===== src/rtl/adc_window_integrator.sv =====
`default_nettype none
// ============================================================================
// Module      : adc_window_integrator
// Description : Trigger-gated window integrator for the 13-bit signed ADC
//               sample stream. After a trigger rising edge it waits a
//               programmable delay, subtracts a pedestal from each sample,
//               sums a programmable number of samples and presents the sum
//               with a one-cycle valid strobe.
// Revision    : 1.0 - initial release
// ============================================================================
module adc_window_integrator (
    input  logic        clk,
    input  logic        rst,
    input  logic [12:0] din,
    input  logic        trig,
    input  logic [7:0]  delay,
    input  logic [5:0]  nsamp,
    input  logic [12:0] pedestal,
    output logic [19:0] sum_out,
    output logic        valid,
    output logic        busy,
    output logic        trig_lost
);

    typedef enum logic [1:0] {
        S_IDLE  = 2'd0,
        S_DELAY = 2'd1,
        S_ACCUM = 2'd2
    } state_t;

    state_t r_state;
    state_t w_state_nxt;

    logic        r_trig_d;
    logic [7:0]  r_dcnt;
    logic [5:0]  r_scnt;
    logic [5:0]  r_nsamp_l;
    logic [12:0] r_ped_l;
    logic [19:0] r_acc;
    logic [19:0] r_sum;
    logic        r_valid;
    logic        r_trig_lost;

    logic        w_rise;
    logic [5:0]  w_scnt_inc;
    logic        w_last;
    logic [13:0] w_diff;
    logic [19:0] w_acc_nxt;

    assign w_rise     = trig & ~r_trig_d;
    assign w_scnt_inc = r_scnt + 6'd1;
    // A 6-bit compare lets nsamp = 0 match after the 64th sample (63 + 1 wraps to 0).
    assign w_last     = (r_state == S_ACCUM) && (w_scnt_inc == r_nsamp_l);
    // Both operands sign-extended to 14 bits, so the difference cannot overflow.
    assign w_diff     = {din[12], din} - {r_ped_l[12], r_ped_l};
    assign w_acc_nxt  = r_acc + {{6{w_diff[13]}}, w_diff};

    // State register.
    always_ff @(posedge clk or posedge rst) begin
        if (rst) begin
            r_state <= S_IDLE;
        end else begin
            r_state <= w_state_nxt;
        end
    end

    // Next-state logic: trigger starts a window, delay counts down, accumulation ends on the Nth sample.
    always_comb begin
        w_state_nxt = r_state;
        unique case (r_state)
            S_IDLE: begin
                if (w_rise) begin
                    w_state_nxt = (delay != 8'd0) ? S_DELAY : S_ACCUM;
                end
            end
            S_DELAY: begin
                if (r_dcnt == 8'd1) begin
                    w_state_nxt = S_ACCUM;
                end
            end
            S_ACCUM: begin
                if (w_last) begin
                    w_state_nxt = S_IDLE;
                end
            end
            default: w_state_nxt = S_IDLE;
        endcase
    end

    // Datapath: edge detect, shadow latching, counters, accumulator and registered outputs.
    always_ff @(posedge clk or posedge rst) begin
        if (rst) begin
            r_trig_d    <= 1'b1;   // a trigger held high through reset is not an edge
            r_dcnt      <= 8'd0;
            r_scnt      <= 6'd0;
            r_nsamp_l   <= 6'd0;
            r_ped_l     <= 13'd0;
            r_acc       <= 20'd0;
            r_sum       <= 20'd0;
            r_valid     <= 1'b0;
            r_trig_lost <= 1'b0;
        end else begin
            r_trig_d    <= trig;
            r_valid     <= 1'b0;
            r_trig_lost <= w_rise & (r_state != S_IDLE);
            unique case (r_state)
                S_IDLE: begin
                    if (w_rise) begin
                        r_dcnt    <= delay;
                        r_nsamp_l <= nsamp;
                        r_ped_l   <= pedestal;
                        r_acc     <= 20'd0;
                        r_scnt    <= 6'd0;
                    end
                end
                S_DELAY: begin
                    r_dcnt <= r_dcnt - 8'd1;
                end
                S_ACCUM: begin
                    r_acc  <= w_acc_nxt;
                    r_scnt <= w_scnt_inc;
                    if (w_last) begin
                        r_sum   <= w_acc_nxt;
                        r_valid <= 1'b1;
                    end
                end
                default: begin
                    r_acc <= 20'd0;
                end
            endcase
        end
    end

    assign sum_out   = r_sum;
    assign valid     = r_valid;
    assign busy      = (r_state != S_IDLE);
    assign trig_lost = r_trig_lost;

endmodule
`default_nettype wire


===== config.mk =====
export PLATFORM = ihp-sg13g2
export DESIGN_NAME = adc_window_integrator
export DESIGN_NICKNAME = d
export VERILOG_FILES = /design/src/rtl/adc_window_integrator.sv
export SDC_FILE = /design/constraint.sdc
export NUM_CORES = 1
export LEC_CHECK = 0
export ABC_CLOCK_PERIOD_IN_PS = 2800
export BUFFER_PORTS_ARGS = -buffer_cell sg13g2_buf_2
export CORE_AREA = 20 20 160 163
export DETAILED_ROUTE_END_ITERATION = 7
export DIE_AREA = 0 0 180 183
export GPL_ROUTABILITY_DRIVEN = 0
export PLACE_DENSITY = 0.77
export SETUP_SLACK_MARGIN = 0.15
export SYNTH_ARGS = -nofsm -noshare
export SYNTH_HDL_FRONTEND = slang
export SYNTH_SLANG_ARGS = --single-unit
export TNS_END_PERCENT = 1

===== constraint.sdc =====
create_clock -name clk -period 2.8 [get_ports clk]
set_input_delay 0.42 -clock clk [delete_from_list [all_inputs] [get_ports clk]]
set_output_delay 0.42 -clock clk [all_outputs]
set_load 0.005 [all_outputs]

Word level (Yosys, flattened, before mapping)
Index checks and enable logic that the tools add are counted.

word-level totals
  bits in registers = 78
  latch bits = 0
  RAM bits = 0
  ROM bits = 0
  input port bits = 43
  output and inout port bits = 23
  logic and storage cells = 50
  memories kept = 0

operators by class
  $add $sub $neg = 4
  multiply operators = 0
  divide/modulo/power cells = 0
  magnitude comparators = 0
  equality and inequality tests = 7
  shift operators = 0
  mux-type cells = 13
  bitwise gates (word level) = 4
  reduce and logical (&&, ||, !) cells = 12

operators with widths
  operator               number
  $pmux W20 S3           1
  $add A20 B20 Y20       1
  $mux W20               1
  $pmux W8 S2            1
  $sub A13 B13 Y14       1
  $pmux W6 S2            1
  $reduce_and A2 Y1      5
  $eq A8 B1 Y1 const B   1
  $mux W2                4
  $mux W8                1
  $reduce_bool A8 Y1     1
  $sub A8 B1 Y8 const B  1
  $add A6 B1 Y6 const B  1
  $eq A6 B6 Y1           1
  $mux W6                1
  $ne A2 B2 Y1 const B   3
  $pmux W2 S3            1
  $reduce_bool A2 Y1     3
  $reduce_and A3 Y1      1
  $and A1 B1 Y1          2
  $eq A2 B1 Y1 const B   1
  $eq A2 B2 Y1 const B   1
  $logic_not A2 Y1       1
  $mux W1                2
  2 further kinds        3

Logic depth before layout (Yosys ltp)
Gate-level depths: netlist of run 1.

  word-level depth = 5
  depth in mapped cells = 20
  mapped depth without buffers = 15

Least setup slack after synthesis of run 1
Ideal clock, no wire load.

  path type = input-to-reg
  start = input din[0]
  end = register r_acc[13]
  setup time = 0.119 ns
  data arrival time = 2.657 ns
  required time = 2.681 ns
  setup slack = 0.024 ns
  stages = 20
  buffers on the path = 5
  cells stage by stage = buf_8 > nor2b_2 > a221oi_1 > buf_4 > or2_2 > xor2_1 > a22oi_1 > a221oi_1 > a221oi_1 > nand3_1 > nand4_1 > nand3_1 > buf_4 > nand4_1 > buf_4 > and2_1 > buf_4 > xnor2_1 > a21o_1 > a21o_1

on the way
  longest elaborated chain between the ends = 3

RTL lines
  item                  RTL line  RTL
  from (decl)           14        input logic [12:0] din,
  $sub A13 B13 Y14      55        assign w_diff = {din[12], din} - {r_ped_l[12], r_ped_l};
  $add A20 B20 Y20      56        assign w_acc_nxt = r_acc + {{6{w_diff[13]}}, w_diff};
  $pmux W20 S3          106       unique case (r_state)
  to (signal assigned)  120       r_acc <= w_acc_nxt;
  to (decl)             39        logic [19:0] r_acc;

Every way passes these cells.
A chain may end at the register's enable or synchronous reset.

Worst setup path after layout of run 1
  start = register r_ped_l[1]
  end = register r_acc[18]

on the way
  longest elaborated chain between the ends = 3

RTL lines
  item                    RTL line  RTL
  from (decl)             38        logic [12:0] r_ped_l;
  from (signal assigned)  111       r_ped_l <= pedestal;
  $sub A13 B13 Y14        55
  $add A20 B20 Y20        56
  $pmux W20 S3            106

Every way passes these cells.

==> results of run 1 <==
kinds of logic after synthesis:
| group | count (synthesis) | synth area share (%) |
|---|---|---|
| and+or+nand+nor | 231 | 21.6 |
| DFF | 78 | 40.0 |
| xor gates and xnor gates | 49 | 7.44 |
| muxes | 38 | 7.27 |
| AOI/OAI and AO/OA | 150 | 16.3 |
| buffers and inverters | 80 | 7.35 |
metrics by stage:
stage | utilization [%] | std cells | hold WS [ns] | cell area, sq um
final | 56.7 | 745 | 0.260 | 11100
after CTS | 56.0 | 733 | 0.248 | 10900
after global routing | 56.7 | 745 | 0.255 | 11100
after floorplan | - | 626 | 0.270 | 9560
after detailed placement | 51.8 | 709 | 0.294 | 10100
after global placement | 51.8 | 709 | 0.290 | 10100
power breakdown:
part / switching [mW] / internal, mW / total (mW)
Sequential: 0.136 / 1.68 / 1.82
Combinational: 0.467 / 0.429 / 0.896
Clock: 0.377 / 0.856 / 1.23
worst max-delay path by stage:
| stage | endpoint | slack [ns] |
|---|---|---|
| final | r_acc[18] | 0.19 |
| after global routing | r_acc[18] | -0.01 |
| after CTS | sum_out[18] | 0.16 |
| after detailed placement | sum_out[18] | -0.17 |
| after global placement | sum_out[18] | -0.03 |
| after floorplan | sum_out[18] | 0.10 |
Yosys cell counts:
master | count | area (sq um)
nand2_1 | 44 | 319
nor3_1 | 29 | 263
and4_1 | 1 | 14.5
nor4_1 | 8 | 87.1
or3_1 | 2 | 25.4
xor2_1 | 19 | 276
xnor2_1 | 30 | 435
or2_1 | 3 | 27.2
buf_2 | 2 | 18.1
a21oi_1 | 39 | 354
and3_1 | 5 | 63.5
nand4_1 | 11 | 120
inv_2 | 1 | 7.26
buf_1 | 27 | 196
and4_2 | 3 | 49.0
a21oi_2 | 1 | 14.5
a22oi_1 | 25 | 271
mux2_2 | 3 | 59.9
nand3_1 | 27 | 245
or4_1 | 1 | 14.5
nand2b_1 | 20 | 181
o21ai_1 | 49 | 445
a221oi_1 | 11 | 160
nor2b_1 | 20 | 181
a21o_1 | 25 | 318
buf_8 | 9 | 212
nor4_2 | 1 | 21.8
and2_1 | 14 | 127
mux2_1 | 35 | 635
dfrbpq_1 | 78 | 3820
buf_4 | 5 | 72.6
nor2b_2 | 2 | 25.4
inv_1 | 36 | 196
or2_2 | 3 | 32.7
nor2_1 | 37 | 269
worst register-to-register path, stage delays in order (launching register included):
cell	delay (ns)
dfrbpq_2	0.19
nand2b_1	0.10
a221oi_1	0.13
buf_2	0.14
o21ai_1	0.11
nand3_1	0.09
nand4_1	0.17
buf_2	0.13
buf_2	0.08
and3_1	0.09
o21ai_1	0.13
nand4_1	0.15
nand4_1	0.09
nand3_1	0.13
nand4_1	0.09
buf_4	0.12
and2_2	0.13
mux2_2	0.20
o21ai_1	0.10
mux2_1	0.12
area by class of cell:
cell class | instances | share of cell area [%]
Clock inverter | 2 | 0.0983
Clock buffer | 17 | 6.77
Inverter | 37 | 1.84
Sequential cell | 78 | 34.6
Timing Repair Buffer | 143 | 10.9
Multi-Input combinational cell | 468 | 45.9
layer usage:
metal   track usage, %  share of wire [%]  vias to the layer above
Metal5               0                  0                        -
Metal4               0                4.0                        0
Metal3            11.7                 42                      152
Metal2            21.2                 54                     2242
Metal1               -                  -                     2482
state kept, by name, summed over array words and instances, names as in the netlist, 2 cells and up:
register   count
r_scnt         6
r_nsamp_l      6
sum_out       20
r_dcnt         8
r_acc         20
r_ped_l       13
r_state        2
timing repair:
item,4_1_cts,5_1_grt
gates resized for setup,3,12
pin swaps,5,16
endpoints found under the setup margin,15,16
setup buffers,5,12
==> results.ini, run 1 <==
[clock_network]
clkTransAtPathRegs_ns = 0.03
clockBufferDepth = 2
insertion_delay_ns = 0.30
cts_num_sinks = 78
cts_tree = built
ctsHoldBuffers = 0
cts_buffers = 17
clock-root-buffer = buf_8
h-tree-depth = 4

[floorplan]
design.core.area_sq_um = 19500
dieHeight_um = 183
ios = 66
dieArea_sq_um = 32900
nWellTaps = 0
num_rows = 37
start_util_pct = 48.9
chipWidth_um = 180

[drt]
ant_nets = 0
metal4_length_um = 768
drt-metal2-wl_mm = 10.2
routed_wl_mm = 19.1
route.detailed.drc = 0
drt-vias-per-instance = 6.54
drt_iter0_markers = 317
vias = 4876
first_pass_iters = 5
post_drt_wl_per_cell_um = 25.6
route.metal3.wl_mm = 8.08

[setup_path]
start_kind = register
cpLargestDelayFamily = simple AND/OR/NAND/NOR gates
critPathCaptureType = register
cp_data_arrival_time_ns = 2.79
crit_slowest_cell = mux2_2
crit_path_frequent_cell = nand4_1
path_max_fanout = 7
crit_buf_inv = 4
max_stage_delay_ns = 0.20
crit_type = register to register
cp_cell_sequence = nand2b_1 -> a221oi_1 -> buf_2 -> o21ai_1 -> nand3_1 -> nand4_1 -> buf_2 -> buf_2 -> and3_1 -> o21ai_1 -> nand4_1 -> nand4_1 -> nand3_1 -> nand4_1 -> buf_4 -> and2_2 -> mux2_2 -> o21ai_1 -> mux2_1
required_ns = 2.98
startpoint = r_ped_l[1]
rr_startpoint = r_ped_l[1]
timing.rr.end = r_acc[18]
path_depth = 19
rrSetupSlack_ns = 0.19
rr_worst_depth = 19

[layout]
layout_commonest_cell = dfrbpq_1
drive_gt1_share_pct = 16.0
seq_area_sq_um = 3830
fin_nets = 788
area_growth_pct = 15.9
n_fill_cell = 1067
multi_input_area_sq_um = 5080
num_antenna_cells = 0
final_cell_mix = 75 x dfrbpq_1, 74 x buf_2, 66 x buf_1, 49 x o21ai_1, 44 x nand2_1

[timing]
period_share_pct = 93.2
hold_violations = 0
setup_viol = 0
skew_ns = 0.0125
worstMarginPinSlew_ns = 0.490
max_clock_freq_mhz = 383
slew_headroom_pct = 80.5
tns_ns = 0
fin_ws_ns = 0.191
drv_fanout = 1
finalMaxSlewViolations = 0
rsz0062_at_grt = true
post-route-min-period_ns = 2.61

[min_path]
whs_endpoint = r_trig_d
min_path_cells = 2
hp-start = trig
holdCritPathClass = input pin to register

[yosys]
avgSynthCellArea_sq_um = 15.3
synth_nets = 669
ys_ff_latch = 78
ys_warn_count = 1
synth.distinct_cells = 35
yosysSeqAreaShare_pct = 40.0
synthesis.area_sq_um = 9560
synthCells = 626

[grt]
grtUsageTotal_pct = 7.90
antenna_found_initial = 0
grt_pass1_wl_mm = 30.7
grt_pass1_vias = 4854
grt_max_degree = 17
grt_overflow_total = 0

[job]
maxCapViolCount = 0

[place]
dp_hpwl_mm = 14.2
place_ws_ns = -0.171
port_buffers = 65

[pwr]
ir_drop_mv = 6.43
powerDensity_nw_per_um2 = 356
power_mw = 3.95
p_leak_nw = 597

[outcome]
outcome = finished with violations
violations = max-fanout violations

(Power assumes the default switching activity.)
==> inputs of run 2 (changes only) <==
--- a/config.mk
+++ b/config.mk
@@ -5,7 +5,7 @@
 export SDC_FILE = /design/constraint.sdc
 export NUM_CORES = 1
 export LEC_CHECK = 0
-export ABC_CLOCK_PERIOD_IN_PS = 2800
+export ABC_CLOCK_PERIOD_IN_PS = 2330
 export BUFFER_PORTS_ARGS = -buffer_cell sg13g2_buf_2
 export CORE_AREA = 20 20 160 163
 export DETAILED_ROUTE_END_ITERATION = 7
==> constraint.sdc (replaced) <==
create_clock -name clk -period 2.33 [get_ports clk]
set_input_delay 0.3495 -clock clk [delete_from_list [all_inputs] [get_ports clk]]
set_output_delay 0.3495 -clock clk [all_outputs]
set_load 0.005 [all_outputs]
==> run 2 against run 1 <==
- sequential share of layout area fell by 1.4 points
- the run ends with max-fanout violations, negative setup slack unresolved
- register-to-register slack got worse by 0.54 ns
- critical path depth stayed put
- clock skew down 0.0073 ns
- via count up 4.7%
- count of clock-buffer cells in the layout stayed put
- hold slack worse by 0.067 ns
- final cell count grew 8.5%
==> results.ini, run 2 (same netlist as run 1, synthesis figures left out) <==
[setup_path]
crit_buf_inv = 4  ; unchanged
start_kind = register
max_stage_delay_ns = 0.21  ; about the same
required_ns = 2.50  ; -0.48 ns
critPathCaptureType = register
cp_cell_sequence = nor2b_2 -> a221oi_1 -> buf_2 -> or2_2 -> a221oi_1 -> a22oi_1 -> a221oi_1 -> buf_2 -> nand3_1 -> nand4_1 -> nand4_1 -> nand3_1 -> nand4_1 -> buf_2 -> buf_1 -> and4_2 -> a21oi_1 -> a21o_1 -> a21o_1
cpLargestDelayFamily = simple AND/OR/NAND/NOR gates
cp_data_arrival_time_ns = 2.85  ; +0.06 ns
crit_slowest_cell = a221oi_1
rr_startpoint = r_ped_l[0]
crit_type = register to register
path_max_fanout = 6  ; -1
startpoint = r_ped_l[0]

[drt]
routed_wl_mm = 19.2  ; +0.93%
drt_iter0_markers = 313  ; -1.3%
vias = 5106  ; +4.7%
ant_nets = 0  ; unchanged
drt-vias-per-instance = 6.32  ; -3.4%
post_drt_wl_per_cell_um = 23.8  ; -6.9%
route.detailed.drc = 0  ; unchanged
first_pass_iters = 4  ; -1

[floorplan]
design.core.area_sq_um = 19500  ; unchanged
chipWidth_um = 180  ; unchanged
start_util_pct = 48.9  ; unchanged
dieArea_sq_um = 32900  ; unchanged
num_rows = 37  ; unchanged
nWellTaps = 0  ; unchanged
dieHeight_um = 183  ; unchanged
ios = 66  ; unchanged

[timing]
slew_headroom_pct = 81.0  ; +0.55 points
skew_ns = 0.00526  ; -0.00728 ns
finalMaxSlewViolations = 0  ; unchanged
rsz0062_at_grt = true
fin_ws_ns = -0.345  ; -0.536 ns
worstMarginPinSlew_ns = 0.476  ; -0.0139 ns
setup_viol = 22  ; +22
max_clock_freq_mhz = 374  ; -2.5%
drv_fanout = 1  ; unchanged
hold_violations = 0  ; unchanged
post-route-min-period_ns = 2.67  ; +0.0659 ns
period_share_pct = 115  ; +22 points

[layout]
layout_commonest_cell = buf_1
multi_input_area_sq_um = 5090  ; +0.18%
area_growth_pct = 20.7
drive_gt1_share_pct = 15.1  ; -0.87 points
n_fill_cell = 1047  ; -1.9%
seq_area_sq_um = 3820  ; about the same
fin_nets = 851  ; +8.0%
final_cells = 808  ; +8.5%
final_cell_mix = 126 x buf_1, 77 x buf_2, 77 x dfrbpq_1, 49 x o21ai_1, 44 x nand2_1
num_antenna_cells = 0  ; unchanged

[clock_network]
clock-root-buffer = buf_8
clockBufferDepth = 2  ; unchanged
h-tree-depth = 4  ; unchanged
cts_tree = built
cts_buffers = 17  ; unchanged
cts_num_sinks = 78  ; unchanged
insertion_delay_ns = 0.29  ; about the same
clkTransAtPathRegs_ns = 0.03  ; about the same

[grt]
grt_overflow_total = 0  ; unchanged
antenna_found_initial = 0  ; unchanged
grt_pass1_vias = 4991  ; +2.8%
grtUsageTotal_pct = 7.94  ; +0.039 points
grt_pass1_wl_mm = 31.1  ; +1.2%
grt_max_degree = 17  ; unchanged

[pwr]
p_leak_nw = 574  ; -3.9%
powerDensity_nw_per_um2 = 419  ; +18%
power_mw = 4.83  ; +23%
ir_drop_mv = 7.81  ; +21%

[min_path]
hp-start = trig
holdCritPathClass = input pin to register

[outcome]
outcome = finished with violations
violations = max-fanout violations, negative setup slack

[place]
dp_hpwl_mm = 14.5  ; +2.6%
port_buffers = 65  ; unchanged
place_inst = 765  ; +7.9%

[job]
maxCapViolCount = 0  ; unchanged

run 2: cell count changes in the layout (fill, tap and decap cells not counted), sizes merged:
| cell | before | now |
|---|---|---|
| buf | 160 | 223 |
run 2: stage by stage:
stage	util (%)	setup slack [ns]	setup TNS (ns)	hold slack, ns	instance area (sq um)
floorplan	-	-0.296	-3.50	0.270	9560
global placement	53.9	-0.398	-6.13	0.285	10500
detailed placement	53.9	-0.545	-8.87	0.295	10500
CTS	58.4	-0.204	-3.13	0.176	11400
global route	59.1	-0.536	-10.66	0.180	11500
finish	59.1	-0.345	-5.93	0.193	11500
run 2: worst reg2reg max path, delay by kind of cell, from the launching register on:
| family | cells | stage delay (ns) |
|---|---|---|
| flops | 1 | 0.18 |
| compound gates | 7 | 0.95 |
| buf+inv | 4 | 0.48 |
| simple gates | 8 | 0.96 |
run 2: layout make-up:
type / count / area share (%)
Timing Repair Buffer: 206 / 14.4
Inverter: 37 / 1.76
Clock inverter: 2 / 0.0943
Multi-Input combinational cell: 468 / 44.1
Clock buffer: 17 / 6.49
Sequential cell: 78 / 33.1
run 2: what timing repair did:
item	4_1_cts	5_1_grt
setup buffers	10	14
pin swaps	25	17
gates resized for setup	7	7
hold buffers	0	0
setup endpoints to repair	26	28
run 2: where the power goes:
| group | switching (mW) | total, mW | internal [mW] |
|---|---|---|---|
| registers | 0.159 | 2.18 | 2.02 |
| logic | 0.598 | 1.18 | 0.584 |
| clock network | 0.446 | 1.47 | 1.03 |
run 2: worst paths after layout:
kind	endpoint	slack [ns]	cells past startpoint
worst max-delay path	r_acc[19]	-0.34	19
worst min-delay path	r_trig_d	0.19	2
worst max register to register	r_acc[19]	-0.34	19
worst min register to register	sum_out[11]	0.30	2
max in group asynchronous	r_acc[14]	1.34	4
min in group asynchronous	sum_out[5]	0.47	2
run 2: metal layers:
layer / vias up / track usage [%] / wire length [um]
Metal5: - / 0 / 0
Metal3: 199 / 11.8 / 8030
Metal4: 0 / 0.138 / 976
Metal1: 2616 / - / -
Metal2: 2291 / 21.0 / 10200
==> inputs of run 3 (changes only) <==
--- a/config.mk
+++ b/config.mk
@@ -12,6 +12,7 @@
 export DIE_AREA = 0 0 180 183
 export GPL_ROUTABILITY_DRIVEN = 0
 export PLACE_DENSITY = 0.77
+export REMOVE_ABC_BUFFERS = 1
 export SETUP_SLACK_MARGIN = 0.15
 export SYNTH_ARGS = -nofsm -noshare
 export SYNTH_HDL_FRONTEND = slang
==> run 3 against run 2 <==
- the flow still finishes with violations (max-fanout violations, negative setup slack)
- core utilization up 1.1 points
- final cell count up 2.7%
- hold slack worse by 0.014 ns
- critical endpoint is now sum_out[12]
- largest cell class unchanged
- largest power group unchanged
==> results.ini, run 3 (same netlist as run 1, synthesis figures left out) <==
[floorplan]
start_util_pct = 48.9  ; unchanged
dieHeight_um = 183  ; unchanged
num_rows = 37  ; unchanged
chipWidth_um = 180  ; unchanged
dieArea_sq_um = 32900  ; unchanged
nWellTaps = 0  ; unchanged
design.core.area_sq_um = 19500  ; unchanged
ios = 66  ; unchanged

[grt]
grt_max_degree = 17  ; unchanged
antenna_found_initial = 0  ; unchanged
grt_overflow_total = 0  ; unchanged
grtUsageTotal_pct = 8.27  ; +0.33 points
grt_pass1_wl_mm = 32.2  ; +3.5%
grt_pass1_vias = 5091  ; +2.0%

[place]
place_ws_ns = -0.577  ; -0.0316 ns
dp_hpwl_mm = 14.8  ; +2.1%
port_buffers = 65  ; unchanged

[pwr]
seqPwrFrac_pct = 44.8  ; -0.2 points
switching_share_pct = 24.6  ; -0.23 points
ir_drop_mv = 4.65  ; -40%
p_sw_mw = 1.19  ; -0.75%
p_leak_nw = 572  ; -0.40%
pwr-share-comb_pct = 24.9  ; +0.4 points
p_int_mw = 3.65  ; +0.49%
powerDensity_nw_per_um2 = 412  ; -1.6%
power_frac_clock_pct = 30.3  ; -0.2 points

[timing]
hold_slack_ns = 0.179  ; -0.0142 ns
slew_headroom_pct = 80.8  ; -0.18 points
setup_viol = 25  ; +14%
period_share_pct = 115  ; +0.56 points
finalMaxSlewViolations = 0  ; unchanged
rsz0062_at_grt = true
skew_ns = 0.0116  ; +0.00638 ns
fin_ws_ns = -0.358  ; -0.0130 ns
worstMarginPinSlew_ns = 0.481  ; +0.00463 ns
max_clock_freq_mhz = 372  ; -0.48%
post-route-min-period_ns = 2.69  ; +0.0130 ns
drv_fanout = 1  ; unchanged
hold_violations = 0  ; unchanged

[clock_network]
h-tree-depth = 4  ; unchanged
insertion_delay_ns = 0.30  ; about the same
clockBufferDepth = 2  ; unchanged
cts_buffers = 17  ; unchanged
ctsHoldBuffers = 0  ; unchanged
clock-root-buffer = buf_8
cts_tree = built
cts_num_sinks = 78  ; unchanged
clkTransAtPathRegs_ns = 0.03  ; about the same

[setup_path]
start_kind = register
rrSetupSlack_ns = -0.36  ; about the same
cp_data_arrival_time_ns = 2.87  ; +0.02 ns
path_max_fanout = 5  ; -1
required_ns = 2.51  ; about the same
crit_type = register to register
critPathCaptureType = register

[layout]
drive_gt1_share_pct = 16.6  ; +1.5 points
seq_area_sq_um = 3820  ; unchanged
final_cell_mix = 139 x buf_1, 87 x buf_2, 77 x dfrbpq_1, 49 x o21ai_1, 43 x nand2_1
fin_nets = 873  ; +2.6%
num_antenna_cells = 0  ; unchanged
n_fill_cell = 989  ; -5.5%
fin_util_pct = 60.2  ; +1.1 points
multi_input_area_sq_um = 5130  ; +0.78%
area_growth_pct = 23.0
layout_commonest_cell = buf_1

[drt]
post_drt_wl_per_cell_um = 24.0  ; +0.61%
first_pass_iters = 4  ; unchanged
drt-metal2-wl_mm = 10.8  ; +6.0%
metal4_length_mm = 1.21  ; +24%
drt_iter0_markers = 425  ; +36%
drt-vias-per-instance = 6.28  ; -0.59%
route.metal3.wl_mm = 7.82  ; -2.6%
vias = 5214  ; +2.1%
ant_nets = 0  ; unchanged
route.detailed.drc = 0  ; unchanged
routed_wl_mm = 19.9  ; +3.3%

[min_path]
holdCritPathClass = input pin to register

[job]
maxCapViolCount = 0  ; unchanged

[outcome]
violations = max-fanout violations, negative setup slack
outcome = finished with violations

run 3: layout make-up:
| cell class | instances | share of cell area, % |
|---|---|---|
| Clock buffer | 17 | 6.38 |
| Clock inverter | 2 | 0.0926 |
| Inverter | 37 | 1.73 |
| Multi-Input combinational cell | 468 | 43.6 |
| Sequential cell | 78 | 32.5 |
| Timing Repair Buffer | 228 | 15.6 |
run 3: stage by stage:
step           instance area (sq um)  power, mW  setup TNS, ns  std cells
4_1_cts                        11700       4.81          -4.40        821
3_3_place_gp                   10600       3.19          -7.49        777
5_1_grt                        11800       5.05         -12.13        830
3_5_place_dp                   10600       3.24         -10.23        777
6_report                       11800       4.84          -6.44        830
2_1_floorplan                   9060       2.90          -7.50        583
run 3: worst max-delay path, cell delays in order, from the launching register on:
cell and delay, ns:
dfrbpq_1 0.18, nor2b_2 0.11, a221oi_1 0.08, buf_2 0.11, o21ai_1 0.19, nand3_1 0.16
nand4_1 0.10, buf_1 0.09, buf_1 0.07, buf_1 0.07, buf_2 0.08, and3_1 0.14
nor2_1 0.05, a21oi_1 0.11, nand4_1 0.15, nand3_1 0.09, buf_2 0.11, a22oi_1 0.09
o21ai_1 0.11, buf_2 0.12, buf_1 0.08, buf_1 0.08, a21oi_2 0.03, or4_1 0.18
run 3: final timing paths:
kind,cells past startpoint,from,end
setup / recovery,23,r_ped_l[0],sum_out[12]
min in group asynchronous,2,rst,r_dcnt[6]
max in group asynchronous,5,rst,r_nsamp_l[4]
hold / removal,2,trig,r_trig_d
setup reg to reg,23,r_ped_l[0],sum_out[12]
hold reg to reg,2,sum_out[8],sum_out[8]
run 3: metal layers:
metal,part of all wire (%),global-route usage (%),up-vias
Metal2,55,22.8,2343
Metal4,6.1,0.290,2
Metal1,-,-,2658
Metal5,0.035,0,-
Metal3,39,11.5,211
run 3: power groups by stage:
| stage | combinational (mW) | sequential (mW) | clock [mW] |
|---|---|---|---|
| 4_1_cts | 1.15 | 2.17 | 1.48 |
| 3_5_place_dp | 1.07 | 2.18 | 0 |
| 2_1_floorplan | 0.745 | 2.15 | 0 |
| 5_1_grt | 1.32 | 2.19 | 1.53 |
| 3_3_place_gp | 1.02 | 2.17 | 0 |
| 6_report | 1.21 | 2.17 | 1.47 |
run 3: timing repair:
action                                  4_1_cts  5_1_grt
gates resized for setup                      18        9
setup buffers                                25        9
pin swaps                                    40       32
endpoints found under the setup margin       26       28
